<file path="src/rtl/mont_exit.sv">
// mont_exit: bit-serial Montgomery-domain exit converter (x*R^-1 mod p, R = 2^datawidth).
// One reduction step per clock, valid/ready on both sides.
// Optional MONT_ENTRY_EN: adds the entry step (x*R mod p) selected by the mode input.
`ifndef DATAWIDTH
`define DATAWIDTH 16
`endif

module mont_exit #(
  parameter int datawidth = `DATAWIDTH
) (
  input  logic                 clk,
  input  logic                 rst,
  input  logic                 in_valid,
  output logic                 in_ready,
  input  logic [datawidth-1:0] x,
  input  logic [datawidth-1:0] p,
  input  logic                 mode,
  output logic                 out_valid,
  input  logic                 out_ready,
  output logic [datawidth-1:0] out,
  output logic                 busy
);

  localparam int CW = (datawidth > 1) ? $clog2(datawidth) : 1;

  typedef enum logic [1:0] {IDLE, RUN, DONE} state_t;

  state_t               state, state_nx;
  logic [datawidth:0]   t, t_nx;
  logic [datawidth:0]   t_sum, t_exit;
  logic [datawidth-1:0] p_q, out_r;
  logic [CW-1:0]        cnt;
  logic                 last;

  assign last = (cnt == CW'(datawidth - 1));

  // Exit step: add p when odd so the halving is exact; t stays below p.
  assign t_sum  = t + {1'b0, p_q};
  assign t_exit = t[0] ? (t_sum >> 1) : (t >> 1);

`ifdef MONT_ENTRY_EN
  logic               mode_q;
  logic [datawidth:0] t_dbl, t_ent;
  // Entry step: modular doubling; t < p keeps the doubled value within datawidth+1 bits.
  assign t_dbl = {t[datawidth-1:0], 1'b0};
  assign t_ent = (t_dbl >= {1'b0, p_q}) ? (t_dbl - {1'b0, p_q}) : t_dbl;
  assign t_nx  = mode_q ? t_ent : t_exit;
`else
  logic unused_mode;
  assign unused_mode = mode;
  assign t_nx        = t_exit;
`endif

  // State register.
  always_ff @(posedge clk or posedge rst) begin
    if (rst) state <= IDLE;
    else     state <= state_nx;
  end

  // Next-state logic: accept in IDLE, datawidth steps in RUN, hold in DONE until taken.
  always_comb begin
    state_nx = state;
    case (state)
      IDLE:    if (in_valid) state_nx = RUN;
      RUN:     if (last) state_nx = DONE;
      DONE:    if (out_ready) state_nx = IDLE;
      default: state_nx = IDLE;
    endcase
  end

  // Datapath: load operands on accept, step the accumulator, register the result.
  always_ff @(posedge clk or posedge rst) begin
    if (rst) begin
      t     <= '0;
      p_q   <= '0;
      cnt   <= '0;
      out_r <= '0;
`ifdef MONT_ENTRY_EN
      mode_q <= 1'b0;
`endif
    end else begin
      case (state)
        IDLE: if (in_valid) begin
          t   <= {1'b0, x};
          p_q <= p;
          cnt <= '0;
`ifdef MONT_ENTRY_EN
          mode_q <= mode;
`endif
        end
        RUN: begin
          t   <= t_nx;
          cnt <= cnt + CW'(1);
          if (last) out_r <= t_nx[datawidth-1:0];
        end
        default: ;
      endcase
    end
  end

  assign in_ready  = (state == IDLE);
  assign out_valid = (state == DONE);
  assign busy      = (state != IDLE);
  assign out       = out_r;

endmodule

</file>
<file path="config.mk">
export PLATFORM = ihp-sg13g2
export DESIGN_NAME = mont_exit
export DESIGN_NICKNAME = d
export VERILOG_FILES = /design/src/rtl/mont_exit.sv
export SDC_FILE = /design/constraint.sdc
export NUM_CORES = 1
export LEC_CHECK = 0
export BUFFER_PORTS_ARGS = -buffer_cell sg13g2_buf_4
export CAP_MARGIN = 20
export CORE_MARGIN = 20
export CORE_UTILIZATION = 50
export DETAILED_ROUTE_END_ITERATION = 6
export MAX_ROUTING_LAYER = Metal4
export PLACE_DENSITY = 0.73
export SLEW_MARGIN = 20
export SYNTH_ARGS = -nofsm -noshare
export SYNTH_HDL_FRONTEND = slang
export SYNTH_SLANG_ARGS = --single-unit
</file>
<file path="constraint.sdc">
create_clock -name clk -period 2.5 [get_ports clk]
set_input_delay 0.375 -clock clk [delete_from_list [all_inputs] [get_ports clk]]
set_output_delay 0.375 -clock clk [all_outputs]
set_load 0.01 [all_outputs]
</file>
-- Word-level counts from Yosys, hierarchy flattened
Index checks and enable logic that the tools add are counted.
- add/subtract/negate cells: 2
- eq/ne operators: 6
- mux-type cells: 9
- reductions and logical operators: 7
- operator list (cell ; count):
    $pmux W17 S2 ; 1
    $add A17 B16 Y17 ; 1
    $mux W17 ; 1
    $mux W16 ; 1
    $pmux W4 S2 ; 1
    $mux W2 ; 3
    $pmux W2 S3 ; 1
    $reduce_and A2 Y1 ; 3
    $add A4 B1 Y4 const B ; 1
    $eq A4 B4 Y1 const B ; 1
    $mux W4 ; 1
    $ne A2 B2 Y1 const B ; 2
    $reduce_bool A2 Y1 ; 2
    $reduce_and A3 Y1 ; 1
    $eq A2 B1 Y1 const B ; 1
    $eq A2 B2 Y1 const B ; 1
    $logic_not A2 Y1 ; 1
    $ne A2 B1 Y1 const B ; 1
- bits in registers: 55
- input bits: 37
- output and inout bits: 19
- word-level logic and storage cells: 29

-- Longest topological paths before layout
Gate-level depths: netlist (run 1).
- depth after elaboration: 3
- gate-level depth with buffers: 13
- mapped depth without buffers: 11

-- Worst setup path before layout (run 1)
No wires, ideal clock.
- path kind: register to register
- from: register p_q[0]
- to: register t[14]
- library setup time: 0.138 ns
- arrival: 1.878 ns
- required time: 2.362 ns
- slack: 0.484 ns
- cell stages (with the launch flop): 13
- buffers on the path: 1
- period minus slack after synthesis: 2.016 ns
- cells stage by stage: dfrbpq_1 -> buf_8 -> nand4_1 -> nand4_1 -> nor3_2 -> or2_1 -> a221oi_1 -> a221oi_1 -> or4_1 -> a221oi_1 -> xnor2_1 -> mux2_1 -> a221oi_1
- word-level cells in the longest chain between the ends: 3
- ends and longest elaborated chain (element ; line ; text):
    start: declaration ; 31 ; logic [datawidth-1:0] p_q, out_r;
    start signal: assignment ; 85 ; p_q <= p;
    $add A17 B16 Y17 ; 38 ; assign t_sum = t + {1'b0, p_q};
    $mux W16 ; 39 ; assign t_exit = t[0] ? (t_sum >> 1) : (t >> 1);
    $pmux W17 S2 ; 82 ; case (state)
    end signal: assignment ; 84 ; t <= {1'b0, x};
    end signal: assignment ; 92 ; t <= t_nx;
    end: declaration ; 29 ; logic [datawidth:0] t, t_nx;
Every way passes these cells.
A chain may end at the register's enable or synchronous reset.

-- Worst setup path in the final report (run 1)
- from: register t[7]
- to: register t[14]
- word-level cells in the longest chain between the ends: 3
- ends and longest elaborated chain (element ; line):
    $add A17 B16 Y17 ; 38
    $mux W16 ; 39
    $pmux W17 S2 ; 82
Every way passes these cells.

==> parameters.txt, run 1 <==
Parameter                              Value

Setup path
  R2R Path End ... t[14]
  Number of cells traversed by the worst register-to-register path ... 11
  Reg2reg start ... t[7]
  Cell type of the slowest stage on the worst timing path ... sg13g2_or4_1
  Cells traversed along the worst timing path ... nor2_1 > nor4_2 > nand3_1 > nor3_1 > or3_1 > a221oi_1 > or4_1 > a221oi_1 > xnor2_1 > mux2_1 > a221oi_1
  Category of the critical setup timing path ... reg -> reg
  Cell mode on critical path ... sg13g2_a221oi_1
  Crit path arrival time ... 2.35 ns
  Flop2flop setup slack ... 0.26 ns
  Largest incremental delay on the critical path ... 0.27 ns
  Critical path required time ... 2.60 ns
  Kind of end point of the critical path ... flop
  Worst-path maximum fanout ... 6
  Worst setup SP type ... flop

Clocking
  CTS tree ... built
  Number of H-tree levels ... 3
  Number of buffers inserted for hold repair after clock tree synthesis ... 0
  TritonCTS Sinks ... 54
  Number of buffers inserted during clock tree synthesis ... 9
  Number of setup buffers added after CTS ... 0
  Clock network latency to the later pin of the worst-skew pair ... 0.24 ns
  CTS Root Cell ... sg13g2_buf_4
  CTS clock-pin slew for the worst setup and hold paths ... 0.05 ns
  CTS Buffer Depth ... 2
  Number of gates resized after cts ... 0

Power
  Static leakage ... 324 nW
  Overall power consumption ... 4.30 mW
  Peak supply drop ... 12.6 mV
  Areal power density over the cells ... 623 mW/mm^2

Timing
  Worst hold slack after final layout ... 0.291 ns
  Final worst-path cycle share ... 0.897
  Final setup skew ... 0.00567 ns
  Minimum clock period ... 2.24 ns
  Number of max-fanout violations in the final report ... 0
  Unrepaired setup endpoints after global routing ... false
  Slew @ Worst Pin ... 0.414 ns
  Max-slew violation count ... 0
  Max-Slew Margin vs Limit ... 0.835
  Setup TNS ... 0 ns
  Setup Viol. Count Final ... 0
  Total count of hold-check failures in the final report ... 0
  Maximum clock rate ... 0.446 GHz

Hold path
  Hold Startpoint ... out[2]
  Hold path cells ... 2
  Endpoint of the worst hold-timing path ... out[2]
  Min-Delay Path Class ... reg -> reg

Final layout
  Core utilization of the finished layout ... 0.599
  Diodes inserted ... 0
  Share of post-route cells with drive strength above 1 ... 0.153
  Synthesis-to-layout area growth ... 15.6%
  Number of nets in the final layout ... 494

Yosys
  Proportion of synthesized area in mux cells ... 0.0672
  Net count after synthesis ... 418
  Synthesis-stage register bit count ... 54
  Compound-cell area share of the yosys netlist ... 0.155
  Number of unique standard cell types used by synthesis ... 34
  Number of standard cells after synthesis ... 381
  Combinational family with the most area after synthesis ... simple AND/OR/NAND/NOR gates
  Parity-gate share of the synthesized area counting xor and xnor cells ... 0.0535
  Post-synthesis area per instance ... 15.7 um^2
  Most instantiated flip-flop cell in the synthesis netlist ... sg13g2_dfrbpq_1
  Register area share after synthesis ... 0.443
  Simple-Gate Fraction of Synth Area ... 0.218
  Area of the mapped netlist ... 0.00597 mm^2
  YS warnings ... 1

Floorplanning
  I/O pin count ... 56
  Die Area ... 0.0223 mm^2
  Core region area ... 0.0115 mm^2
  Effective utilization at floorplan ... 0.518
  Height of the die ... 149 um
  Site row count ... 28
  Tap Count ... 0
  Die outline width ... 149 um

Flow run
  Max-cap viol count ... 0

Status
  Run status ... complete, no violations

Global route
  Number of global-route vias before repair ... 2967
  Total global-route track usage ... 0.105
  Largest net degree at the start of global routing ... 9
  Wire length of the first global-routing pass ... 18600 um
  Antenna violations before repair ... 0
  Total congestion overflow ... 0

Placement
  Gpl congestion ... 0.635
  HPWL reported at the end of detailed placement ... 9320 um
  Input/output buffers ... 54

Detailed routing
  Via count of the routed design ... 2936
  Post-DRT Antenna Nets ... 0
  Vias per cell ... 6.42
  DRC violations left ... 0
  1st-iter DRT viols ... 237
  Sum of routed wire length over all layers ... 11800 um
  Post-detailed-route wirelength per cell ... 25.8 um
  DRT Pass-1 Iters ... 4
[worst max-delay path: cells and delay by family (launching register included)]
kind	cells	cell delay (ns)
simple gates	6	1.05
compound gates	3	0.43
flops	1	0.24
mux	1	0.20
xor+xnor	1	0.18
[cell usage after synthesis, drive strengths merged, types with 10 or more instances]
library cell | n | area (um^2)
dfrbpq | 54 | 2650
nand2 | 48 | 352
o21ai | 32 | 290
inv | 28 | 152
mux2 | 22 | 401
nor2 | 22 | 160
buf | 21 | 227
a22oi | 18 | 195
xnor2 | 17 | 247
nand3 | 16 | 145
a21oi | 15 | 136
nor3 | 14 | 134
a221oi | 12 | 174
a21o | 10 | 127
[registers in the layout, indices dropped and copies added (netlist names)]
name,cells
p_q,16
out,16
cnt,4
state,2
t,16
[cells in the final DEF (no fill, tap or decap), types with 13 or more instances in the layout]
cell,count
sg13g2_buf_4,63
sg13g2_dfrbpq_1,54
sg13g2_nand2_1,47
sg13g2_o21ai_1,32
sg13g2_buf_1,31
sg13g2_inv_1,30
sg13g2_nor2_1,22
sg13g2_mux2_1,21
sg13g2_a22oi_1,18
sg13g2_xnor2_1,17
sg13g2_nand3_1,16
sg13g2_a21oi_1,15
sg13g2_nor3_1,13
[metrics by stage]
| step | cell area (um^2) | cells | setup slack (ns) |
|---|---|---|---|
| after detailed placement | 6750 | 444 | 0.168 |
| after CTS | 6890 | 455 | 0.143 |
| after floorplan | 5970 | 381 | 0.484 |
| final | 6900 | 457 | 0.258 |
| after global placement | 6750 | 444 | 0.253 |
| after global routing | 6900 | 457 | 0.0584 |
[metal layers]
layer / global-route usage / wire length [um] / up-vias
Metal5: - / 0 / -
Metal4: 0.00126 / 486 / 0
Metal3: 0.116 / 5260 / 74
Metal2: 0.194 / 6030 / 1334
Metal1: - / - / 1528
[cell type report]
cell class / instances / area, um^2
clock buffer: 9 / 131
clock inverter: 2 / 10.9
fill: 637 / 4630
inverter: 28 / 152
multi-input combinational: 278 / 2950
sequential: 54 / 2650
timing repair buffer: 86 / 1020
[how the worst max path moves through the flow]
| stage | startpoint | slack (ns) | end | depth (start not counted) |
|---|---|---|---|---|
| after global routing | t[7] | 0.06 | t[14] | 11 |
| after global placement | t[0] | 0.25 | t[14] | 11 |
| after CTS | t[0] | 0.14 | t[14] | 11 |
| after detailed placement | t[0] | 0.17 | t[14] | 11 |
| final | t[7] | 0.26 | t[14] | 11 |
| after floorplan | p_q[0] | 0.48 | t[14] | 12 |
[logic make-up after synthesis]
logic type	Yosys count
AO/OA/AOI/OAI	87
XOR/XNOR	22
buffers and inverters	49
flip-flops	54
multiplexers	22
AND/OR/NAND/NOR	147
[where the power goes]
group          internal, mW  switching, mW
clock                 0.135          0.185
combinational         0.948           1.00
sequential             1.74          0.294
total                  2.82           1.48
Note: power is estimated with default switching activity, not from simulation.
==> run 2: changes to the inputs <==
--- a/config.mk
+++ b/config.mk
@@ -5,6 +5,7 @@
 export SDC_FILE = /design/constraint.sdc
 export NUM_CORES = 1
 export LEC_CHECK = 0
+export ABC_AREA = 1
 export BUFFER_PORTS_ARGS = -buffer_cell sg13g2_buf_4
 export CAP_MARGIN = 20
 export CORE_MARGIN = 20
==> run 2 against run 1 <==
Effect of this change:
- worst setup slack improved by 0.38 ns
- total power decreased by 3.6%
- largest cell class is now registers
- first-iteration DRC count decreased by 25%
- global-route usage decreased by 0.69 points
- critical path depth increased by 10
- final area decreased by 6.6%
- hold slack improved by 0.0064 ns
- clock-buffer cell count unchanged
- clock power about the same
- critical path type unchanged
- fmax increased by 20%
- sequential share of layout area increased by 2.7 points
- synthesized cell count decreased by 2.9%
==> parameters.txt, run 2 <==
Parameter                              Value

Final layout
  Number of nets in the final layout ... 487
  Share of post-route cells with drive strength above 1 ... 0.182
  Diodes inserted ... 0
  Synthesis-to-layout area growth ... 19.2%
  Most frequent standard cell in the layout excluding fill and tap cells ... sg13g2_nand2_1
  Highest-count cells in the layout ignoring fill and taps ... 71 x sg13g2_nand2_1, 63 x sg13g2_buf_4, 56 x sg13g2_inv_1
  Final Cell Area ... 0.00645 mm^2

Yosys
  Post-synthesis area per instance ... 14.6 um^2
  Net count after synthesis ... 407
  Most common cell in the netlist ... sg13g2_nand2_1
  Most instantiated flip-flop cell in the synthesis netlist ... sg13g2_dfrbpq_1
  Most frequent cells after synthesis ... 71 x sg13g2_nand2_1, 54 x sg13g2_dfrbpq_1, 54 x sg13g2_inv_1
  Most area-consuming cells after synthesis ... sg13g2_dfrbpq_1 49%, sg13g2_nand2_1 9.5%, sg13g2_o21ai_1 7.2%
  YS warnings ... 1
  Area leader, netlist ... sg13g2_dfrbpq_1
  Area of the mapped netlist ... 0.00541 mm^2
  Top-area cell type share of the netlist area ... 0.489
  Synthesis-stage register bit count ... 54
  Number of unique standard cell types used by synthesis ... 21
  Register area share after synthesis ... 0.489
  Number of standard cells after synthesis ... 370

Detailed routing
  DRT Pass-1 Iters ... 4
  Post-DRT Antenna Nets ... 0
  Vias per cell ... 5.78
  Sum of routed wire length over all layers ... 10700 um
  1st-iter DRT viols ... 178
  Via count of the routed design ... 2599
  Post-detailed-route wirelength per cell ... 23.7 um
  DRC violations left ... 0

Clocking
  Number of buffers inserted for hold repair after clock tree synthesis ... 0
  Number of gates resized after cts ... 0
  Number of buffers inserted during clock tree synthesis ... 9
  CTS tree ... built
  Number of H-tree levels ... 3
  Clock network latency to the later pin of the worst-skew pair ... 0.23 ns
  TritonCTS Sinks ... 54
  CTS Buffer Depth ... 2
  CTS clock-pin slew for the worst setup and hold paths ... 0.05 ns
  Number of setup buffers added after CTS ... 0
  CTS Root Cell ... sg13g2_buf_4

Setup path
  Kind of end point of the critical path ... flop
  Worst-path maximum fanout ... 7
  Worst setup SP type ... flop
  Category of the critical setup timing path ... reg -> reg
  Critical path required time ... 2.60 ns
  Crit path arrival time ... 1.97 ns

Timing
  Total count of hold-check failures in the final report ... 0
  Minimum clock period ... 1.86 ns
  Slew @ Worst Pin ... 0.401 ns
  Setup TNS ... 0 ns
  Number of max-fanout violations in the final report ... 0
  Maximum clock rate ... 0.537 GHz
  Setup Viol. Count Final ... 0
  Max-Slew Margin vs Limit ... 0.840
  Final worst-path cycle share ... 0.744
  Final setup skew ... 0.00850 ns
  Worst setup slack after layout ... 0.639 ns
  Max-slew violation count ... 0
  Worst hold slack after final layout ... 0.297 ns
  Unrepaired setup endpoints after global routing ... false

Power
  Areal power density over the cells ... 643 mW/mm^2
  Peak supply drop ... 7.78 mV
  Overall power consumption ... 4.15 mW
  Static leakage ... 273 nW

Placement
  Input/output buffers ... 54
  HPWL reported at the end of detailed placement ... 8550 um
  Placement-stage cell area ... 0.00631 mm^2
  Worst slack at placement ... 0.665 ns
  Gpl congestion ... 0.607

Global route
  Wire length of the first global-routing pass ... 16900 um
  Antenna violations before repair ... 0
  Total congestion overflow ... 0
  Number of global-route vias before repair ... 2726
  Largest net degree at the start of global routing ... 9
  Total global-route track usage ... 0.0978

Floorplanning
  Core region area ... 0.0102 mm^2
  Site row count ... 26
  I/O pin count ... 56
  Die outline width ... 144 um
  Die Area ... 0.0207 mm^2
  Tap Count ... 0
  Height of the die ... 144 um
  Effective utilization at floorplan ... 0.531

Hold path
  Min-Delay Path Class ... reg -> reg

Status
  Run status ... complete, no violations

Flow run
  Max-cap viol count ... 0
==> run 2: cell count changes in the layout (fill, tap and decap cells not counted), sizes merged, moves of 8 or more <==
cell	delta
a21o	-8
a21oi	+18
a221oi	-9
inv	+26
mux2	-8
nand2	+37
nor3	-12
o21ai	+11
xnor2	-12
==> run 2: worst max-delay path, cell delays in order, from the launching register on <==
cell and delay (ns):
sg13g2_dfrbpq_1 0.27, sg13g2_nand2_2 0.09, sg13g2_o21ai_1 0.15, sg13g2_nand2_1 0.09, sg13g2_nand2_2 0.06, sg13g2_nand2_2 0.05
sg13g2_nand3_1 0.06, sg13g2_nand3_1 0.11, sg13g2_nand2_1 0.08, sg13g2_nand2b_2 0.07, sg13g2_nand2b_2 0.04, sg13g2_nand3_1 0.08
sg13g2_nand2_2 0.06, sg13g2_nand2_2 0.05, sg13g2_nand2_2 0.04, sg13g2_nand2_2 0.05, sg13g2_nand2_1 0.05, sg13g2_nand2b_2 0.05
sg13g2_nand3_1 0.04, sg13g2_nand2_1 0.09, sg13g2_nor2_1 0.09, sg13g2_a21oi_1 0.05
==> run 2: stage by stage <==
stage                     cells  utilization
after floorplan             370            -
after global placement      439        0.619
after detailed placement    439        0.619
after CTS                   450        0.633
after global routing        450        0.633
final                       450        0.633
==> run 2: cell families (layout without fill, tap and decap cells) <==
family | after synthesis | after routing | synth area share
AOI/OAI and AO/OA | 93 | 93 | 0.164
xor gates and xnor gates | 11 | 11 | 0.0295
buffers and inverters | 64 | 144 | 0.0678
muxes | 14 | 14 | 0.0470
and+or+nand+nor | 134 | 134 | 0.202
DFF | 54 | 54 | 0.489
==> run 2: routing by layer <==
| metal | share of wire | routed length [um] | track usage | vias to the layer above |
|---|---|---|---|---|
| Metal1 | - | - | - | 1403 |
| Metal2 | 0.52 | 5570 | 0.173 | 1139 |
| Metal3 | 0.45 | 4860 | 0.115 | 57 |
| Metal4 | 0.024 | 252 | 0 | 0 |
| Metal5 | 0 | 0 | - | - |
==> run 2: worst paths after layout <==
| kind | startpoint | to | slack, ns | depth (start not counted) |
|---|---|---|---|---|
| max | t[0] | out[13] | 0.64 | 21 |
| min | cnt[3] | cnt[3] | 0.30 | 2 |
| max reg2reg | t[0] | out[13] | 0.64 | 21 |
| min reg2reg | cnt[3] | cnt[3] | 0.30 | 2 |
| max in group asynchronous | rst | p_q[0] | 1.41 | 5 |
| min in group asynchronous | rst | out[4] | 0.45 | 2 |
==> run 2: cell type report <==
class,instances,area (um^2)
multi-input cells,252,2400
flip-flops and latches,54,2650
inverters,54,294
fillers,538,3740
clock inverters,2,10.9
repair buffers,79,969
clock buffers,9,131
==> run 2: where the power goes <==
| part | switching, mW | internal, mW | total (mW) |
|---|---|---|---|
| clock network | 0.185 | 0.136 | 0.321 |
| registers | 0.199 | 1.77 | 1.97 |
| logic | 1.05 | 0.806 | 1.85 |
| total | 1.43 | 2.72 | 4.15 |
==> run 3: changes to the inputs <==
==> constraint.sdc (replaced) <==
create_clock -name clk -period 1.9 [get_ports clk]
set_input_delay 0.285 -clock clk [delete_from_list [all_inputs] [get_ports clk]]
set_output_delay 0.285 -clock clk [all_outputs]
set_load 0.01 [all_outputs]
==> run 3 against run 2 <==
Effect of this change:
- total power increased by 35%
- clock power increased by 31%
- first-iteration DRC count is 28% lower
- die area unchanged
- combinational power is 39% higher
- via count increased by 5.7%
- fmax up 5.6%
- critical path depth rose by 1
- global-route usage grew 0.65 points
- non-clock buffer count grew 13
- final area rose by 1.8%
- largest power group unchanged
- highest routed layer unchanged
==> parameters.txt, run 3 (synthesis gave the netlist of run 2 again) <==
Parameter                              Value

Detailed routing
  Vias per cell ... 5.93
  Via count of the routed design ... 2747
  Sum of routed wire length over all layers ... 11200 um
  DRT Pass-1 Iters ... 4
  1st-iter DRT viols ... 129
  Post-DRT Antenna Nets ... 0
  Post-detailed-route wirelength per cell ... 24.2 um
  DRC violations left ... 0

Clocking
  CTS Buffer Depth ... 2
  TritonCTS Sinks ... 54
  Number of buffers inserted during clock tree synthesis ... 9
  CTS tree ... built
  Number of buffers inserted for hold repair after clock tree synthesis ... 0
  Clock network latency to the later pin of the worst-skew pair ... 0.24 ns
  Number of H-tree levels ... 3
  CTS Root Cell ... sg13g2_buf_4
  CTS clock-pin slew for the worst setup and hold paths ... 0.05 ns

Timing
  Slew @ Worst Pin ... 0.285 ns
  Number of max-fanout violations in the final report ... 0
  Worst hold slack after final layout ... 0.213 ns
  Minimum clock period ... 1.76 ns
  Final setup skew ... 0.00595 ns
  Setup Viol. Count Final ... 0
  Total count of hold-check failures in the final report ... 0
  Final worst-path cycle share ... 0.927
  Setup TNS ... 0 ns
  Unrepaired setup endpoints after global routing ... true
  Max-Slew Margin vs Limit ... 0.886
  Maximum clock rate ... 0.568 GHz
  Max-slew violation count ... 0

Final layout
  Diodes inserted ... 0
  Share of post-route cells with drive strength above 1 ... 0.192
  Number of nets in the final layout ... 500
  Synthesis-to-layout area growth ... 21.3%
  Total of fill cells in the finished design ... 550
  Most frequent standard cell in the layout excluding fill and tap cells ... sg13g2_nand2_1
  Highest-count cells in the layout ignoring fill and taps ... 67 x sg13g2_nand2_1, 63 x sg13g2_buf_4, 56 x sg13g2_inv_1
  Non-filler instance count after layout ... 463

Status
  Run status ... complete, no violations

Floorplanning
  Site row count ... 26
  Height of the die ... 144 um
  I/O pin count ... 56
  Die Area ... 0.0207 mm^2
  Tap Count ... 0
  Effective utilization at floorplan ... 0.531
  Die outline width ... 144 um
  Core region area ... 0.0102 mm^2

Power
  Overall power consumption ... 5.60 mW
  Static leakage ... 265 nW
  Peak supply drop ... 9.39 mV
  Areal power density over the cells ... 854 mW/mm^2

Setup path
  Worst-path maximum fanout ... 3
  Crit. Startpoint ... t[1]
  Reg2reg start ... t[1]
  Number of cells traversed by the worst register-to-register path ... 22
  Category of the critical setup timing path ... reg -> reg
  Crit path arrival time ... 1.89 ns
  Flop2flop setup slack ... 0.14 ns
  Critical path required time ... 2.02 ns
  Crit path to ... out[14]
  Worst setup SP type ... flop
  Kind of end point of the critical path ... flop
  R2R Path End ... out[14]

Global route
  Number of global-route vias before repair ... 2913
  Largest net degree at the start of global routing ... 9
  Total global-route track usage ... 0.104
  Total congestion overflow ... 0
  Wire length of the first global-routing pass ... 17900 um
  Antenna violations before repair ... 0

Flow run
  Max-cap viol count ... 0

Hold path
  Min-Delay Path Class ... in -> reg

Placement
  HPWL reported at the end of detailed placement ... 8850 um
  DP Cell Count ... 444
  Gpl congestion ... 0.610
  Input/output buffers ... 54
[run 3: cell types whose count changed in the layout (fill, tap and decap cells not counted)]
cell	change
sg13g2_dfrbpq_2	+4
sg13g2_nand2_1	-4
sg13g2_nand2_2	+4
sg13g2_buf_1	+14
sg13g2_dfrbpq_1	-4
sg13g2_buf_2	-1
[run 3: per-layer routing]
metal	vias to the layer above	routed length, um	GRT usage
Metal5	-	0	-
Metal4	0	285	0
Metal3	61	5050	0.122
Metal2	1252	5870	0.185
Metal1	1434	-	-
[run 3: metrics by stage]
stage	util	setup slack [ns]	area, um^2
2_1_floorplan	-	0.392	5410
3_3_place_gp	0.622	0.181	6340
3_5_place_dp	0.622	0.151	6340
4_1_cts	0.636	0.141	6480
5_1_grt	0.644	-0.0497	6560
6_report	0.644	0.138	6560
[run 3: worst min-delay path by stage]
stage / slack (ns) / to / from / cells after the start
detailed placement: 0.28 / cnt[3] / cnt[3] / 2
floorplan: 0.26 / cnt[3] / cnt[3] / 2
CTS: 0.20 / p_q[14] / p[14] / 3
global route: 0.19 / p_q[14] / p[14] / 3
finish: 0.21 / p_q[14] / p[14] / 3
global placement: 0.28 / cnt[3] / cnt[3] / 2
[run 3: layout make-up]
| type | instances | area [um^2] | area share |
|---|---|---|---|
| Clock buffer | 9 | 131 | 0.0199 |
| Clock inverter | 2 | 10.9 | 0.00166 |
| Multi-Input combinational cell | 252 | 2410 | 0.368 |
| Timing Repair Buffer | 92 | 1060 | 0.162 |
| Inverter | 54 | 294 | 0.0448 |
| Sequential cell | 54 | 2650 | 0.404 |
[run 3: timing repair]
item | in CTS | in global routing
setup buffers | 0 | 8
resized for setup | 0 | 8
hold endpoints to repair | 0 | 0
endpoints found under the setup margin | 0 | 7
[run 3: critical path: stages, from the launching register on]
cell and delay, ns:
sg13g2_dfrbpq_2 0.20, sg13g2_nor2_1 0.05, sg13g2_o21ai_1 0.15, sg13g2_nand2_1 0.09, sg13g2_nand2_2 0.05, sg13g2_nand2_2 0.05, sg13g2_nand3_1 0.06, sg13g2_nand3_1 0.16
sg13g2_nand2_2 0.07, sg13g2_nand3_1 0.11, sg13g2_nand2_2 0.06, sg13g2_nand2_2 0.05, sg13g2_nand2_2 0.05, sg13g2_nand2_2 0.06, sg13g2_nand2_2 0.04, sg13g2_nand2_2 0.06
sg13g2_nand2_2 0.04, sg13g2_nand2_1 0.06, sg13g2_nand2_2 0.04, sg13g2_nand2_1 0.05, sg13g2_nand2_1 0.04, sg13g2_nand3_1 0.07, sg13g2_nand2_1 0.04
[run 3: power by group]
part / internal (mW) / switching (mW)
combinational: 1.13 / 1.46
sequential: 2.34 / 0.254
clock: 0.178 / 0.243
total: 3.65 / 1.96
